`src/rtl/sdram_arbiter_if.sv`:
```
// Bus bundle between the SDRAM arbiter and its sequencers and pins.
// The master modport is the arbiter's view; slave is the sequencer/pin side.
interface sdram_arbiter_if #(
  parameter int ADDR_BITS = 12,
  parameter int BA_BITS   = 2
);
  logic                 init_done;
  logic [3:0]           init_cmd;
  logic [ADDR_BITS-1:0] init_addr;
  logic [BA_BITS-1:0]   init_ba;
  logic [3:0]           aref_cmd;
  logic [ADDR_BITS-1:0] aref_addr;
  logic [BA_BITS-1:0]   aref_ba;
  logic [3:0]           wr_cmd;
  logic [ADDR_BITS-1:0] wr_addr;
  logic [BA_BITS-1:0]   wr_ba;
  logic [3:0]           rd_cmd;
  logic [ADDR_BITS-1:0] rd_addr;
  logic [BA_BITS-1:0]   rd_ba;
  logic                 aref_done;
  logic                 wr_req;
  logic                 wr_done;
  logic                 rd_req;
  logic                 rd_done;
  logic                 aref_en;
  logic                 wr_en;
  logic                 rd_en;
  logic                 wr_break;
  logic                 rd_break;
  logic                 ref_overrun;
  logic [3:0]           sdram_cmd;
  logic [ADDR_BITS-1:0] sdram_addr;
  logic [BA_BITS-1:0]   sdram_ba;

  modport master (
    input  init_done,
    input  init_cmd, init_addr, init_ba,
    input  aref_cmd, aref_addr, aref_ba,
    input  wr_cmd, wr_addr, wr_ba,
    input  rd_cmd, rd_addr, rd_ba,
    input  aref_done, wr_req, wr_done, rd_req, rd_done,
    output aref_en, wr_en, rd_en, wr_break, rd_break, ref_overrun,
    output sdram_cmd, sdram_addr, sdram_ba
  );

  modport slave (
    output init_done,
    output init_cmd, init_addr, init_ba,
    output aref_cmd, aref_addr, aref_ba,
    output wr_cmd, wr_addr, wr_ba,
    output rd_cmd, rd_addr, rd_ba,
    output aref_done, wr_req, wr_done, rd_req, rd_done,
    input  aref_en, wr_en, rd_en, wr_break, rd_break, ref_overrun,
    input  sdram_cmd, sdram_addr, sdram_ba
  );
endinterface

```
`src/rtl/sdram_arbiter.sv`:
```
// SDRAM bus arbiter: init/refresh/write/read ownership, refresh timer and command mux.
// Define ARB_ROUND_ROBIN_EN to alternate write/read when both request at once.
module sdram_arbiter #(
  parameter int REF_CYCLES = 1040,
  parameter int REF_WIDTH  = 11,
  parameter int ADDR_BITS  = 12,
  parameter int BA_BITS    = 2
) (
  input logic             sys_clk,
  input logic             sys_rst,
  sdram_arbiter_if.master bus
);

  typedef enum logic [2:0] {INIT, IDLE, AREF, WRITE, READ} state_t;

  localparam logic [REF_WIDTH-1:0] REF_LAST = REF_WIDTH'(REF_CYCLES - 1);
  localparam logic [3:0]           CMD_NOP  = 4'b0111;

  state_t               state;
  state_t               state_nxt;
  logic [REF_WIDTH-1:0] ref_cnt;
  logic                 ref_pend;
  logic                 ref_pend_nxt;
  logic                 ref_tc;
  logic                 aref_entry;
  logic                 pick_wr;
  logic                 pick_rd;
  logic                 aref_en;
  logic                 wr_en;
  logic                 rd_en;
  logic                 wr_break;
  logic                 rd_break;
  logic                 ref_overrun;

  // Timer is frozen at zero until initialization has finished.
  assign ref_tc = (state != INIT) && (ref_cnt == REF_LAST);

`ifdef ARB_ROUND_ROBIN_EN
  logic last_rw;  // 0: write granted last, 1: read granted last

  always_comb begin
    pick_wr = bus.wr_req && (!bus.rd_req || last_rw);
    pick_rd = bus.rd_req && (!bus.wr_req || !last_rw);
  end
`else
  always_comb begin
    pick_wr = bus.wr_req;
    pick_rd = bus.rd_req && !bus.wr_req;
  end
`endif

  always_comb begin
    state_nxt = state;
    unique case (state)
      INIT:  if (bus.init_done) state_nxt = IDLE;
      IDLE: begin
        if (ref_pend)     state_nxt = AREF;
        else if (pick_wr) state_nxt = WRITE;
        else if (pick_rd) state_nxt = READ;
      end
      AREF:  if (bus.aref_done) state_nxt = IDLE;
      WRITE: if (bus.wr_done)   state_nxt = IDLE;
      READ:  if (bus.rd_done)   state_nxt = IDLE;
      default: state_nxt = INIT;
    endcase
  end

  // A pending refresh is consumed when AREF is entered; otherwise expiry sets it.
  always_comb begin
    aref_entry   = (state != AREF) && (state_nxt == AREF);
    ref_pend_nxt = ref_pend;
    if (aref_entry)  ref_pend_nxt = 1'b0;
    else if (ref_tc) ref_pend_nxt = 1'b1;
  end

  always_ff @(posedge sys_clk or posedge sys_rst) begin
    if (sys_rst) begin
      state       <= INIT;
      ref_cnt     <= '0;
      ref_pend    <= 1'b0;
      ref_overrun <= 1'b0;
      aref_en     <= 1'b0;
      wr_en       <= 1'b0;
      rd_en       <= 1'b0;
      wr_break    <= 1'b0;
      rd_break    <= 1'b0;
`ifdef ARB_ROUND_ROBIN_EN
      last_rw     <= 1'b0;
`endif
    end else begin
      state    <= state_nxt;
      ref_pend <= ref_pend_nxt;
      if (state == INIT || ref_tc) ref_cnt <= '0;
      else                         ref_cnt <= ref_cnt + 1'b1;
      if (ref_tc && ref_pend && !aref_entry) ref_overrun <= 1'b1;
      // Grants and breaks are decoded from the next state so they align with it.
      aref_en  <= (state_nxt == AREF);
      wr_en    <= (state_nxt == WRITE);
      rd_en    <= (state_nxt == READ);
      wr_break <= (state_nxt == WRITE) && ref_pend_nxt;
      rd_break <= (state_nxt == READ) && ref_pend_nxt;
`ifdef ARB_ROUND_ROBIN_EN
      if (state == IDLE && state_nxt == WRITE) last_rw <= 1'b0;
      if (state == IDLE && state_nxt == READ)  last_rw <= 1'b1;
`endif
    end
  end

  always_comb begin
    bus.sdram_cmd  = CMD_NOP;
    bus.sdram_addr = '0;
    bus.sdram_ba   = '0;
    unique case (state)
      INIT: begin
        bus.sdram_cmd  = bus.init_cmd;
        bus.sdram_addr = bus.init_addr;
        bus.sdram_ba   = bus.init_ba;
      end
      AREF: begin
        bus.sdram_cmd  = bus.aref_cmd;
        bus.sdram_addr = bus.aref_addr;
        bus.sdram_ba   = bus.aref_ba;
      end
      WRITE: begin
        bus.sdram_cmd  = bus.wr_cmd;
        bus.sdram_addr = bus.wr_addr;
        bus.sdram_ba   = bus.wr_ba;
      end
      READ: begin
        bus.sdram_cmd  = bus.rd_cmd;
        bus.sdram_addr = bus.rd_addr;
        bus.sdram_ba   = bus.rd_ba;
      end
      default: begin
        bus.sdram_cmd  = CMD_NOP;
        bus.sdram_addr = '0;
        bus.sdram_ba   = '0;
      end
    endcase
  end

  assign bus.aref_en     = aref_en;
  assign bus.wr_en       = wr_en;
  assign bus.rd_en       = rd_en;
  assign bus.wr_break    = wr_break;
  assign bus.rd_break    = rd_break;
  assign bus.ref_overrun = ref_overrun;

endmodule

```
`src/flat_wrapper.sv`:
```
// flat-port wrapper written by rule: the top's interface ports become plain ports
module sdram_arbiter_flat 
#(
  parameter int REF_CYCLES = 1040,
  parameter int REF_WIDTH  = 11,
  parameter int ADDR_BITS  = 12,
  parameter int BA_BITS    = 2
)
  (sys_clk, sys_rst, bus_init_done, bus_init_cmd, bus_init_addr, bus_init_ba, bus_aref_cmd, bus_aref_addr, bus_aref_ba, bus_wr_cmd, bus_wr_addr, bus_wr_ba, bus_rd_cmd, bus_rd_addr, bus_rd_ba, bus_aref_done, bus_wr_req, bus_wr_done, bus_rd_req, bus_rd_done, bus_aref_en, bus_wr_en, bus_rd_en, bus_wr_break, bus_rd_break, bus_ref_overrun, bus_sdram_cmd, bus_sdram_addr, bus_sdram_ba);
  sdram_arbiter_if #(.ADDR_BITS(ADDR_BITS), .BA_BITS(BA_BITS)) bus_i ();
  input logic sys_clk;
  input logic sys_rst;
  input wire logic [$bits(bus_i.init_done)-1:0] bus_init_done;
  input wire logic [$bits(bus_i.init_cmd)-1:0] bus_init_cmd;
  input wire logic [$bits(bus_i.init_addr)-1:0] bus_init_addr;
  input wire logic [$bits(bus_i.init_ba)-1:0] bus_init_ba;
  input wire logic [$bits(bus_i.aref_cmd)-1:0] bus_aref_cmd;
  input wire logic [$bits(bus_i.aref_addr)-1:0] bus_aref_addr;
  input wire logic [$bits(bus_i.aref_ba)-1:0] bus_aref_ba;
  input wire logic [$bits(bus_i.wr_cmd)-1:0] bus_wr_cmd;
  input wire logic [$bits(bus_i.wr_addr)-1:0] bus_wr_addr;
  input wire logic [$bits(bus_i.wr_ba)-1:0] bus_wr_ba;
  input wire logic [$bits(bus_i.rd_cmd)-1:0] bus_rd_cmd;
  input wire logic [$bits(bus_i.rd_addr)-1:0] bus_rd_addr;
  input wire logic [$bits(bus_i.rd_ba)-1:0] bus_rd_ba;
  input wire logic [$bits(bus_i.aref_done)-1:0] bus_aref_done;
  input wire logic [$bits(bus_i.wr_req)-1:0] bus_wr_req;
  input wire logic [$bits(bus_i.wr_done)-1:0] bus_wr_done;
  input wire logic [$bits(bus_i.rd_req)-1:0] bus_rd_req;
  input wire logic [$bits(bus_i.rd_done)-1:0] bus_rd_done;
  output wire logic [$bits(bus_i.aref_en)-1:0] bus_aref_en;
  output wire logic [$bits(bus_i.wr_en)-1:0] bus_wr_en;
  output wire logic [$bits(bus_i.rd_en)-1:0] bus_rd_en;
  output wire logic [$bits(bus_i.wr_break)-1:0] bus_wr_break;
  output wire logic [$bits(bus_i.rd_break)-1:0] bus_rd_break;
  output wire logic [$bits(bus_i.ref_overrun)-1:0] bus_ref_overrun;
  output wire logic [$bits(bus_i.sdram_cmd)-1:0] bus_sdram_cmd;
  output wire logic [$bits(bus_i.sdram_addr)-1:0] bus_sdram_addr;
  output wire logic [$bits(bus_i.sdram_ba)-1:0] bus_sdram_ba;
  assign bus_i.init_done = bus_init_done;
  assign bus_i.init_cmd = bus_init_cmd;
  assign bus_i.init_addr = bus_init_addr;
  assign bus_i.init_ba = bus_init_ba;
  assign bus_i.aref_cmd = bus_aref_cmd;
  assign bus_i.aref_addr = bus_aref_addr;
  assign bus_i.aref_ba = bus_aref_ba;
  assign bus_i.wr_cmd = bus_wr_cmd;
  assign bus_i.wr_addr = bus_wr_addr;
  assign bus_i.wr_ba = bus_wr_ba;
  assign bus_i.rd_cmd = bus_rd_cmd;
  assign bus_i.rd_addr = bus_rd_addr;
  assign bus_i.rd_ba = bus_rd_ba;
  assign bus_i.aref_done = bus_aref_done;
  assign bus_i.wr_req = bus_wr_req;
  assign bus_i.wr_done = bus_wr_done;
  assign bus_i.rd_req = bus_rd_req;
  assign bus_i.rd_done = bus_rd_done;
  assign bus_aref_en = bus_i.aref_en;
  assign bus_wr_en = bus_i.wr_en;
  assign bus_rd_en = bus_i.rd_en;
  assign bus_wr_break = bus_i.wr_break;
  assign bus_rd_break = bus_i.rd_break;
  assign bus_ref_overrun = bus_i.ref_overrun;
  assign bus_sdram_cmd = bus_i.sdram_cmd;
  assign bus_sdram_addr = bus_i.sdram_addr;
  assign bus_sdram_ba = bus_i.sdram_ba;
  sdram_arbiter #(.REF_CYCLES(REF_CYCLES), .REF_WIDTH(REF_WIDTH), .ADDR_BITS(ADDR_BITS), .BA_BITS(BA_BITS)) u_core (.sys_clk(sys_clk), .sys_rst(sys_rst), .bus(bus_i));
endmodule
```
`config.mk`:
```
export PLATFORM = asap7
export DESIGN_NAME = sdram_arbiter_flat
export DESIGN_NICKNAME = d
export VERILOG_FILES = /design/src/rtl/sdram_arbiter_if.sv /design/src/rtl/sdram_arbiter.sv /design/src/flat_wrapper.sv
export SDC_FILE = /design/constraint.sdc
export NUM_CORES = 1
export LEC_CHECK = 0
export BUFFER_PORTS_ARGS = -buffer_cell BUFx2_ASAP7_75t_R
export CELL_PAD_IN_SITES_DETAIL_PLACEMENT = 0
export CELL_PAD_IN_SITES_GLOBAL_PLACEMENT = 1
export CORE_MARGIN = 1
export CORE_UTILIZATION = 29
export CORNER = BC
export DETAILED_ROUTE_END_ITERATION = 10
export PLACE_DENSITY_LB_ADDON = 0.3
export SLEW_MARGIN = 5
export SYNTH_ARGS = -nofsm -noshare
export SYNTH_HDL_FRONTEND = slang
export SYNTH_SLANG_ARGS = --single-unit
```
`constraint.sdc`:
```
# times in ps, capacitances in fF
create_clock -name sys_clk -period 180 [get_ports sys_clk]
set_input_delay 36 -clock sys_clk [delete_from_list [all_inputs] [get_ports sys_clk]]
set_output_delay 36 -clock sys_clk [all_outputs]
set_load 3 [all_outputs]
```
[Word-level counts from Yosys, hierarchy flattened]
Index checks and enable logic that the tools add are counted.
Storage, ports and cells
  flip-flop bits (word level): 21
  bits in latches: 0
  memory bits (writable): 0
  memory bits (read-only): 0
  input bits: 80
  logic and storage cells: 45
  memories kept: 0
Operators by class
  add/subtract/negate cells: 1
  multipliers: 0
  div/mod/pow operators: 0
  magnitude comparators: 0
  equality and inequality tests: 9
  shift operators: 0
  multiplexer cells: 14
  bitwise gates (word level): 0
  reduce and logical (&&, ||, !) cells: 12
Operators with widths (number)
  case mux 12 bit (4 select lines): 1
  2-to-1 mux 3 bit: 7
  case mux 4 bit (4 select lines): 1
  case mux 3 bit (5 select lines): 1
  equality test 3 x 2 -> 1 bit (second input constant): 4
  adder 11 x 1 -> 11 bit (second input constant): 1
  equality test 11 bit (second input constant): 1
  2-to-1 mux 11 bit: 1
  case mux 2 bit (4 select lines): 1
  logical AND 1 bit: 7
  equality test 3 bit (second input constant): 2
  equality test 3 x 1 -> 1 bit (second input constant): 1
  logical NOT 3 bit: 1
  inequality test 3 x 2 -> 1 bit (second input constant): 1
  nonzero test 3 bit: 1
  logical NOT 1 bit: 2
  2-to-1 mux 1 bit: 2
  logical OR 1 bit: 1

[Logic depth before layout (Yosys ltp)]
Gate-level depths: netlist (run 1).
  depth after elaboration: 10
  mapped depth: 7

[Worst setup path before layout (run 1)]
OpenSTA, ideal clock, no wires.
  path type: reg2out
  from: reg u_core.state[0]
  to: out bus_sdram_addr[10]
  arrival: 169.9 ps
  data required time: 144.0 ps
  slack: -25.9 ps
  cell stages (with the launch flop): 7
  buffers on the path: 2
  cell sequence: DFFASRHQNx1 BUFx3 NAND2x1 NOR2x1 BUFx2 AO32x1 AO221x1
Between the ends
  cells in the longest elaborated chain, start to end: 2
  elaborated cells on any way between the ends: 5
RTL lines
  from (decl): line sdram_arbiter.sv:19  | state_t state;
  from (signal assigned): line sdram_arbiter.sv:91  | state <= state_nxt;
  equality test 3 bit, or another cell as far along: line sdram_arbiter.sv:113  | unique case (state)
  case mux 12 bit (4 select lines) *: line sdram_arbiter.sv:113
  to (decl): line flat_wrapper.sv:38  | output wire logic [$bits(bus_i.sdram_addr)-1:0] bus_sdram_addr;
Every way passes the cells marked *; elsewhere a longest branch is shown, timed or not.

[Worst setup path after layout (run 1)]
  from: reg u_core.state[0]
  to: out bus_sdram_addr[5]
The elaborated chain is that of the path after synthesis.

==> flow_summary_export.csv, run 1 <==
group,metric,value,unit
outcome,status,"complete, but fails checks",
outcome,violations,"setup timing",
clock_tree,clock_sinks,20,
worst_setup_path,cpPeakStageDelay,49,ps
worst_setup_path,path_common_cell,"BUFx3",
drt,avgRoutedWirePerCell,1.82,um
power,power.density,39500,nW/um^2
clock_tree,cts_tree,"built",
cells_and_area,instances_no_fill,372,
cells_and_area,nFillCells,386,
sta,setup_viol_count_final,37,
worst_setup_path,path_depth,6,
clock_tree,clockBufferDepth,2,
synthesis,synthTopCellsByCount,"20 x DFFASRHQNx1, 18 x AO221x1, 17 x AO32x1",
clock_tree,numCtsBuffers,3,
worst_setup_path,critical_path_buf_inv_count,2,
floorplanning,core,67.8,um^2
drt,vias_per_cell,6.24,
grt,overflow,0,
drt,drt_iter0_markers,48,
sta,min_period,232,ps
drt,drc,0,
worst_setup_path,worstPathRequired,144,ps
worst_setup_path,worstReg2RegStart,"u_core.state[0]$_DFF_PP0_",
worst_setup_path,cp_top_family,"flip-flops",
synthesis,synth.most_common_cell,"DFFASRHQNx1",
cells_and_area,multi_input_area,12.1,um^2
grt,grt_pass1_wl,1050,um
floorplanning,start_util,0.305,
flow_run,cap_violations,0,
worst_setup_path,reg2reg_to,"u_core.bus.wr_break$_DFF_PP0_",
cells_and_area,final_core_util,0.541,
sta,finalHoldViolCount,0,
place,io_buffers,103,
power,power.static_leakage,21.5,nW
worst_setup_path,path_class,"reg2out",
cells_and_area,ff_latch_area,7.58,um^2
floorplanning,io_pins,104,
synthesis,synth_area_leaders,"DFFASRHQNx1 37%, AO221x1 13%, AO32x1 9.6%, AND3x1 5.9%, OAI21x1 3.9%",
cells_and_area,areaGrowthSynthToFinish,77.2,%
cells_and_area,antenna_cells,0,
floorplanning,die_area,109,um^2
drt,drtAntennaViolNets,0,
clock_tree,root_buffer,"BUFx2",
place,dpl.cell_count,352,
synthesis,synth-seq-cells,20,
sta,min_period_over_period,1.29,
place,dpl.hpwl,556,um
synthesis,synth_top_area_share,0.366,
sta,maxSlewViolCount,0,
synthesis,synth_area_per_cell,0.137,um^2
synthesis,synth_ff_type,"DFFASRHQNx1",
synthesis,ys_async_sr_fraction,1.00,
floorplanning,die_w,10.4,um
sta,rsz0062_at_grt,"yes",
sta,tightest_slew,120,ps
drt,routed_wl,677,um
sta,clock.fmax,4.32,GHz
floorplanning,rows,30,
worst_setup_path,end_kind,"output port",
synthesis,synth.distinct_cells,28,
worst_setup_path,path_cells,"BUFx3 -> NAND2x2 -> NOR2x2 -> AO32x1 -> AO221x1 -> BUFx3",
floorplanning,die_y,10.4,um
worst_setup_path,slowest_stage,"DFFASRHQNx1",
sta,slew_headroom,0.624,
worst_setup_path,critical_path_arrival,196,ps
synthesis,synth_top_area_cell,"DFFASRHQNx1",
clock_tree,htree_levels,1,
synthesis,synth_cells,151,
place,place.gp.congestion,0.601,
drt,vias,2320,
worst_setup_path,crit_start,"u_core.state[0]$_DFF_PP0_",
cells_and_area,layout.nets,393,
worst_setup_path,ff2ff_path_depth,9,
worst_setup_path,cp_max_fo,10,
clock_tree,clkTransAtPathRegs,26,ps
synthesis,ys_seq_area_frac,0.366,
worst_setup_path,endpoint,"bus_sdram_addr[5]",
drt,drt_pass1_iterations,4,
sta,clock_skew,2.80,ps
cells_and_area,drive_gt1_frac,0.593,
synthesis,ys_warn_count,1,
sta,worst_slack,-51.6,ps
power,vdd_ir_drop_max,0.00833,V
worst_hold_path,hp-class,"in2reg",
synthesis,netlist_area,20.7,um^2
worst_setup_path,start_kind,"register",
grt,grt_pass1_vias,2232,
sta,tns,-1299,ps
grt,grt_max_degree,21,
clock_tree,clk_latency,34,ps
grt,track_usage,0.0739,
worst_setup_path,ff2ff_setup_slack,-38,ps
==> flip-flops by register name (all words and copies together) (netlist names) <==
name	flops
u_core.bus.aref_en	1
u_core.bus.rd_break	1
u_core.bus.rd_en	1
u_core.bus.ref_overrun	1
u_core.bus.wr_break	1
u_core.bus.wr_en	1
u_core.ref_cnt	11
u_core.ref_pend	1
u_core.state	2
==> timing repair <==
item	in CTS	in global routing
resized for setup	38	12
setup endpoints to repair	34	34
gates cloned	1	1
hold buffers	0	0
setup buffers	7	8
pin swaps	14	7
==> placed cells by master (no fill, tap or decap) <==
cell / Yosys / routed
INVx6: 0 / 1
AOI21x1: 2 / 2
AND4x1: 2 / 2
DFFASRHQNx1: 20 / 20
OA22x2: 1 / 1
AND3x1: 14 / 12
OR5x1: 1 / 1
XNOR2x2: 1 / 1
AO221x1: 18 / 18
AOI221x1: 1 / 1
XOR2x2: 2 / 2
OR3x2: 1 / 1
OA21x2: 4 / 4
BUFx2: 8 / 87
NAND2x1: 7 / 6
BUFx12f: 0 / 1
INVx3: 0 / 3
NAND2x2: 0 / 1
OR4x2: 1 / 1
OA31x2: 1 / 1
AND2x4: 0 / 2
OAI21x1: 7 / 7
BUFx3: 3 / 42
AO32x1: 17 / 17
AO21x1: 1 / 1
OR2x2: 4 / 4
INVx5: 0 / 1
AND3x4: 0 / 3
TIEHIx1: 1 / 20
OR4x1: 2 / 2
BUFx6f: 0 / 21
INVx1: 15 / 13
OR3x1: 5 / 5
NOR2x2: 0 / 1
AND2x2: 9 / 7
==> layer usage <==
layer | part of all wire | track usage | up-vias | routed length (um)
M7 | 0 | 0 | - | 0
M6 | 0 | 0 | 0 | 0
M5 | 0.17 | 0.0676 | 0 | 118
M4 | 0.10 | 0.0268 | 93 | 70
M3 | 0.39 | 0.126 | 214 | 262
M2 | 0.33 | 0.149 | 1127 | 226
M1 | - | - | 886 | -
==> kinds of logic after synthesis <==
logic type | count (synthesis) | synth area share
buffers and inverters | 28 | 0.0782
AND/OR/NAND/NOR | 47 | 0.205
flip-flops | 20 | 0.366
XOR/XNOR | 3 | 0.0233
other | 1 | 0.00211
AO/OA/AOI/OAI | 52 | 0.325
==> worst min-delay path by stage <==
stage          depth (start not counted)                                 end                          startpoint  slack [ps]
2_1_floorplan                          1  u_core.bus.ref_overrun$_DFFE_PP0P_  u_core.bus.ref_overrun$_DFFE_PP0P_          36
3_3_place_gp                           1  u_core.bus.ref_overrun$_DFFE_PP0P_  u_core.bus.ref_overrun$_DFFE_PP0P_          38
3_5_place_dp                           1  u_core.bus.ref_overrun$_DFFE_PP0P_  u_core.bus.ref_overrun$_DFFE_PP0P_          38
4_1_cts                                3          u_core.bus.rd_en$_DFF_PP0_                         bus_rd_done          18
5_1_grt                                3          u_core.bus.rd_en$_DFF_PP0_                         bus_rd_done          17
6_report                               3          u_core.bus.rd_en$_DFF_PP0_                         bus_rd_done          19
==> worst register-to-register path, stage by stage (launching register included) <==
cell,delay (ps)
DFFASRHQNx1,49
BUFx3,20
BUFx6f,14
AND3x4,22
BUFx6f,15
BUFx6f,12
BUFx6f,12
OR4x1,30
NAND2x1,13
AND3x1,20
==> metrics by stage <==
stage / hold slack (ps) / total power, mW / worst slack [ps] / instance area, um^2
2_1_floorplan: 35.9 / 0.801 / -8.27 / 22.1
3_3_place_gp: 38.3 / 1.14 / -17.6 / 33.3
3_5_place_dp: 38.3 / 1.14 / -19.6 / 33.3
4_1_cts: 18.3 / 1.35 / -52.1 / 35.3
5_1_grt: 16.9 / 1.49 / -57.3 / 36.7
6_report: 18.6 / 1.45 / -51.6 / 36.7
==> final cells by class <==
| class | count | share of cell area |
|---|---|---|
| clock buffers | 3 | 0.00596 |
| flip-flops and latches | 20 | 0.207 |
| well taps | 60 | 0.0477 |
| multi-input cells | 103 | 0.330 |
| inverters | 17 | 0.0254 |
| tie cells | 20 | 0.0239 |
| repair buffers | 148 | 0.358 |
| clock inverters | 1 | 0.00199 |
==> power breakdown <==
part,switching [mW],internal (mW)
logic,0.508,0.678
clock network,0.0529,0.0259
registers,0.0179,0.164
No activity file was read; power rests on OpenSTA's default activity.
==> inputs of run 2 (changes only) <==
- CELL_PAD_IN_SITES_DETAIL_PLACEMENT: 0 -> default
- CELL_PAD_IN_SITES_GLOBAL_PLACEMENT: 1 -> default
- CORE_UTILIZATION: 29 -> 32
==> run 2 against run 1 <==
Compared with the run above: largest cell class is now multi-input gates; critical path type unchanged; die area is 7.6% lower; final area down 3.7%; clock skew is 0.99 ps higher; clock-buffer cell count unchanged; the run still ends with setup timing unresolved; power is 6.9% lower.
==> flow_summary_export.csv, run 2 (same netlist as run 1, synthesis figures left out) <==
group,metric,value,unit
outcome,status,"complete, but fails checks",
outcome,violations,"setup timing",
cells_and_area,layout.nets,387,
power,vdd_ir_drop_max,0.00797,V
floorplanning,die_area,101,um^2
worst_setup_path,worstPathRequired,144,ps
cells_and_area,instances_no_fill,364,
drt,drt_pass1_iterations,4,
drt,routed_wl,660,um
sta,slew_headroom,0.611,
worst_setup_path,cp_max_fo,7,
worst_setup_path,start_kind,"register",
sta,finalHoldViolCount,0,
clock_tree,cts_tree,"built",
cells_and_area,final_common_cell,"BUFx2",
worst_hold_path,hp-class,"in2reg",
sta,clock.fmax,4.37,GHz
cells_and_area,mostFrequentLayoutCells,"87 x BUFx2, 43 x BUFx3, 20 x DFFASRHQNx1, 20 x TIEHIx1, 18 x AO221x1",
sta,hold-worst-slack,16.3,ps
drt,vias,2265,
floorplanning,io_pins,104,
worst_setup_path,critical_path_arrival,193,ps
clock_tree,htree_levels,1,
drt,drt_iter0_markers,69,
place,io_buffers,103,
worst_setup_path,path_class,"reg2out",
cells_and_area,regMostFlops,"u_core.ref_cnt",
clock_tree,clockBufferDepth,2,
floorplanning,die_y,10.0,um
sta,rsz0062_at_grt,"yes",
cells_and_area,largest_reg_flops,11,
clock_tree,cts_hold_buffers,0,
clock_tree,clkTransAtPathRegs,28,ps
sta,tightest_slew,124,ps
drt,vias_per_cell,6.22,
grt,grt_pass1_vias,2281,
grt,overflow,0,
sta,clock_skew,3.80,ps
floorplanning,rows,29,
floorplanning,die_w,10.0,um
power,power.static_leakage,20.1,nW
sta,setup_viol_count_final,34,
sta,min_period_over_period,1.27,
cells_and_area,nFillCells,330,
cells_and_area,areaGrowthSynthToFinish,70.6,%
drt,avgRoutedWirePerCell,1.81,um
cells_and_area,antenna_cells,0,
floorplanning,start_util,0.331,
place,place.gp.congestion,0.602,
sta,maxSlewViolCount,0,
place,dpl.cell_count,350,
grt,grt_max_degree,21,
grt,grt_pass1_wl,1050,um
worst_setup_path,end_kind,"output port",
sta,worst_slack,-48.6,ps
clock_tree,numCtsBuffers,3,
place,dpl.hpwl,533,um
cells_and_area,reg_top3,"u_core.ref_cnt x11, u_core.state x2",
clock_tree,clock_sinks,20,
drt,drtAntennaViolNets,0,
grt,track_usage,0.0803,
floorplanning,core,62.6,um^2
drt,drc,0,
power,power.density,38200,nW/um^2
power,p_total,1.35,mW
clock_tree,clk_latency,35,ps
cells_and_area,drive_gt1_frac,0.582,
sta,min_period,229,ps
clock_tree,root_buffer,"BUFx2",
flow_run,cap_violations,0,
[run 2: worst paths after layout]
path                                                     from  cells past startpoint  slack, ps                            endpoint
max reg2reg                         u_core.state[0]$_DFF_PP0_                     10        -30        u_core.ref_cnt[10]$_DFF_PP0_
min in group asynchronous                             sys_rst                      2         28          u_core.bus.rd_en$_DFF_PP0_
max                                 u_core.state[1]$_DFF_PP0_                      7        -49                    bus_sdram_cmd[1]
min                                               bus_rd_done                      3         16          u_core.bus.rd_en$_DFF_PP0_
min reg2reg                u_core.bus.ref_overrun$_DFFE_PP0P_                      1         37  u_core.bus.ref_overrun$_DFFE_PP0P_
max in group asynchronous                             sys_rst                      2        132         u_core.ref_cnt[3]$_DFF_PP0_
[run 2: area by class of cell]
type,instances,area (um^2),area share
sequential,20,7.58,0.215
tap,58,1.69,0.0479
clock buffer,3,0.219,0.00620
clock inverter,1,0.0729,0.00207
timing repair buffer,141,11.9,0.338
tie,20,0.875,0.0248
inverter,17,0.875,0.0248
multi-input combinational,104,12.1,0.342
[run 2: worst max-delay path, cell delays in order, from the launching register on]
cell and delay, ps:
DFFASRHQNx1 46, BUFx6f 17, INVx5 7, BUFx6f 14
AND3x1 12, AO221x1 22, AO221x1 22, BUFx3 15
[run 2: through the flow]
step / utilization / TNS [ps] / worst slack (ps) / area, um^2
5_1_grt: 0.564 / -1304 / -53.2 / 35.3
6_report: 0.564 / -1147 / -48.6 / 35.3
3_5_place_dp: 0.530 / -147 / -8.84 / 33.1
2_1_floorplan: - / -99.5 / -8.27 / 22.1
3_3_place_gp: 0.530 / -124 / -8.22 / 33.1
4_1_cts: 0.557 / -997 / -47.9 / 34.8
[run 2: what timing repair did]
item	4_1_cts	5_1_grt
resized for setup	33	7
setup buffers	4	4
pin swaps	14	12
endpoints found under the setup margin	30	33
cloned	3	1
[run 2: layer usage]
layer | vias to the layer above | wire length [um] | GRT usage
M5 | 0 | 24 | 0.0221
M3 | 204 | 280 | 0.151
M2 | 1156 | 215 | 0.154
M4 | 30 | 139 | 0.0678
M1 | 875 | - | -
M6 | 0 | 0 | 0
M7 | - | 0 | 0
[run 2: report_power, final]
part	internal, mW	total [mW]	switching (mW)
clock	0.0259	0.0818	0.0559
sequential	0.164	0.182	0.0174
combinational	0.593	1.08	0.491
total	0.783	1.35	0.564
==> inputs of run 3 (changes only) <==
- CAP_MARGIN: default -> 20
- CTS_BUF_LIST: default -> BUFx16f_ASAP7_75t_R
==> run 3 against run 2 <==
Compared with the run above: the flow still finishes with violations (setup timing); worst hold slack better by 11 ps; final cell count decreased by 0.27%; clock skew down 1.9 ps; clock-buffer cell count unchanged; first-iteration DRC count fell by 10%; maximum frequency up 4.9%; die area is the same; final area rose by 2.6%; register-to-register slack improved by 7 ps; flip-flop and latch count is the same; global-route usage increased by 0.059 points; setup slack better by 11 ps.
==> flow_summary_export.csv, run 3 (same netlist as run 1, synthesis figures left out) <==
group,metric,value,unit
grt,gr-usage-m4,0.0678,
grt,grt_max_degree,21,
grt,grt_pass1_vias,2294,
floorplanning,core,62.6,um^2
worst_setup_path,start_kind,"register",
place,dpl.cell_count,350,
sta,min_period_over_period,1.21,
clock_tree,htree_levels,1,
cells_and_area,final_common_cell,"BUFx2",
cells_and_area,areaGrowthSynthToFinish,75.0,%
worst_setup_path,end_kind,"output port",
worst_setup_path,cp_max_fo,7,
sta,clock_skew,1.92,ps
grt,track_usage,0.0809,
cells_and_area,antenna_cells,0,
worst_hold_path,hp-class,"in2reg",
grt,grt_pass1_wl,1050,um
clock_tree,root_buffer,"BUFx16f",
cells_and_area,reg_top3,"u_core.ref_cnt x11, u_core.state x2",
floorplanning,start_util,0.331,
drt,routed_wl,664,um
cells_and_area,mostFrequentLayoutCells,"84 x BUFx2, 39 x BUFx3, 20 x DFFASRHQNx1, 20 x TIEHIx1, 18 x AO221x1",
cells_and_area,instances_no_fill,363,
grt,use_m3,0.154,
worst_setup_path,worstPathRequired,144,ps
outcome,status,"complete, but fails checks",
floorplanning,rows,29,
cells_and_area,layout.nets,386,
sta,finalHoldViolCount,0,
floorplanning,io_pins,104,
worst_setup_path,critical_path_arrival,182,ps
power,power.static_leakage,21.2,nW
place,io_buffers,103,
sta,worst_slack,-37.9,ps
sta,rsz0062_at_grt,"yes",
sta,min_period,218,ps
clock_tree,clock_sinks,20,
worst_setup_path,path_class,"reg2out",
power,vdd_ir_drop_max,0.00990,V
power,power.density,41600,nW/um^2
drt,drt_iter0_markers,62,
clock_tree,clockBufferDepth,2,
cells_and_area,regMostFlops,"u_core.ref_cnt",
sta,tightest_slew,126,ps
sta,clock.fmax,4.59,GHz
outcome,violations,"setup timing",
sta,slew_headroom,0.606,
sta,setup_viol_count_final,30,
drt,drc,0,
clock_tree,clkTransAtPathRegs,9,ps
drt,avgRoutedWirePerCell,1.83,um
sta,maxSlewViolCount,0,
floorplanning,die_y,10.0,um
flow_run,cap_violations,0,
grt,grt_busiest_layer,"M3",
drt,drt_pass1_iterations,4,
place,place_worst_setup_slack,-8.84,ps
place,dpl.hpwl,533,um
clock_tree,numCtsBuffers,3,
floorplanning,die_w,10.0,um
place,place.gp.congestion,0.602,
cells_and_area,largest_reg_flops,11,
drt,vias,2261,
grt,overflow,0,
clock_tree,clk_latency,29,ps
floorplanning,die_area,101,um^2
drt,drtAntennaViolNets,0,
grt,m2_usage,0.154,
cells_and_area,drive_gt1_frac,0.587,
clock_tree,cts_tree,"built",
drt,vias_per_cell,6.23,
==> run 3: cell count changes in the layout (fill, tap and decap cells not counted) <==
cell / before / now
AND3x4: 1 / 2
BUFx16f: 0 / 3
INVx1: 14 / 13
AND3x1: 12 / 11
BUFx6f: 14 / 15
BUFx3: 43 / 39
BUFx2: 87 / 84
INVx2: 0 / 1
BUFx4f: 0 / 2
==> run 3: cell type report <==
class / count / area [um^2]
fill: 326 / 26.4
multi-input combinational: 104 / 12.2
timing repair buffer: 140 / 12.0
sequential: 20 / 7.58
tap: 58 / 1.69
clock buffer: 3 / 0.962
inverter: 17 / 0.889
tie: 20 / 0.875
clock inverter: 1 / 0.0729
==> run 3: per-stage QoR <==
step                hold slack [ps]   util  setup TNS [ps]  instance area (um^2)  total power, mW
floorplan                      35.9      -           -99.5                  22.1            0.801
finish                         27.2  0.579            -788                  36.2             1.50
global placement               37.6  0.530            -124                  33.1             1.11
global route                   28.1  0.579            -894                  36.2             1.55
CTS                            28.0  0.566            -763                  35.4             1.44
detailed placement             37.3  0.530            -147                  33.1             1.12
==> run 3: path summary, 6_finish.rpt <==
path,slack [ps],to,depth (start not counted),startpoint
setup / recovery,-38,bus_sdram_cmd[1],7,u_core.state[1]$_DFF_PP0_
min in group asynchronous,39,u_core.bus.aref_en$_DFF_PP0_,2,sys_rst
setup reg to reg,-23,u_core.bus.wr_break$_DFF_PP0_,8,u_core.state[1]$_DFF_PP0_
hold / removal,27,u_core.bus.rd_en$_DFF_PP0_,3,bus_rd_done
hold reg to reg,38,u_core.bus.ref_overrun$_DFFE_PP0P_,1,u_core.bus.ref_overrun$_DFFE_PP0P_
max in group asynchronous,122,u_core.ref_cnt[3]$_DFF_PP0_,2,sys_rst
==> run 3: metal layers <==
layer	vias to the layer above	part of all wire	wire, um
M1	873	-	-
M2	1163	0.33	217
M3	197	0.43	286
M4	28	0.20	135
M5	0	0.036	24
M6	0	0	0
M7	-	0	0
==> run 3: timing repair <==
action                                  CTS  global route
cloned                                    3             1
endpoints found under the setup margin   30            33
pin swaps                                12            18
resized for setup                        29            15
hold buffers                              0             0
setup buffers                             4             4
==> run 3: power by group <==
group          total, mW  switching, mW  internal, mW
logic               1.10          0.494         0.601
registers          0.184         0.0173         0.166
clock network      0.225         0.0704         0.155
total               1.50          0.582         0.923
==> run 3: worst max-delay path, stage by stage (launching register included) <==
cell	delay (ps)
DFFASRHQNx1	41
BUFx6f	17
INVx5	7
BUFx6f	14
AND3x1	12
AO221x1	22
AO221x1	22
BUFx3	15
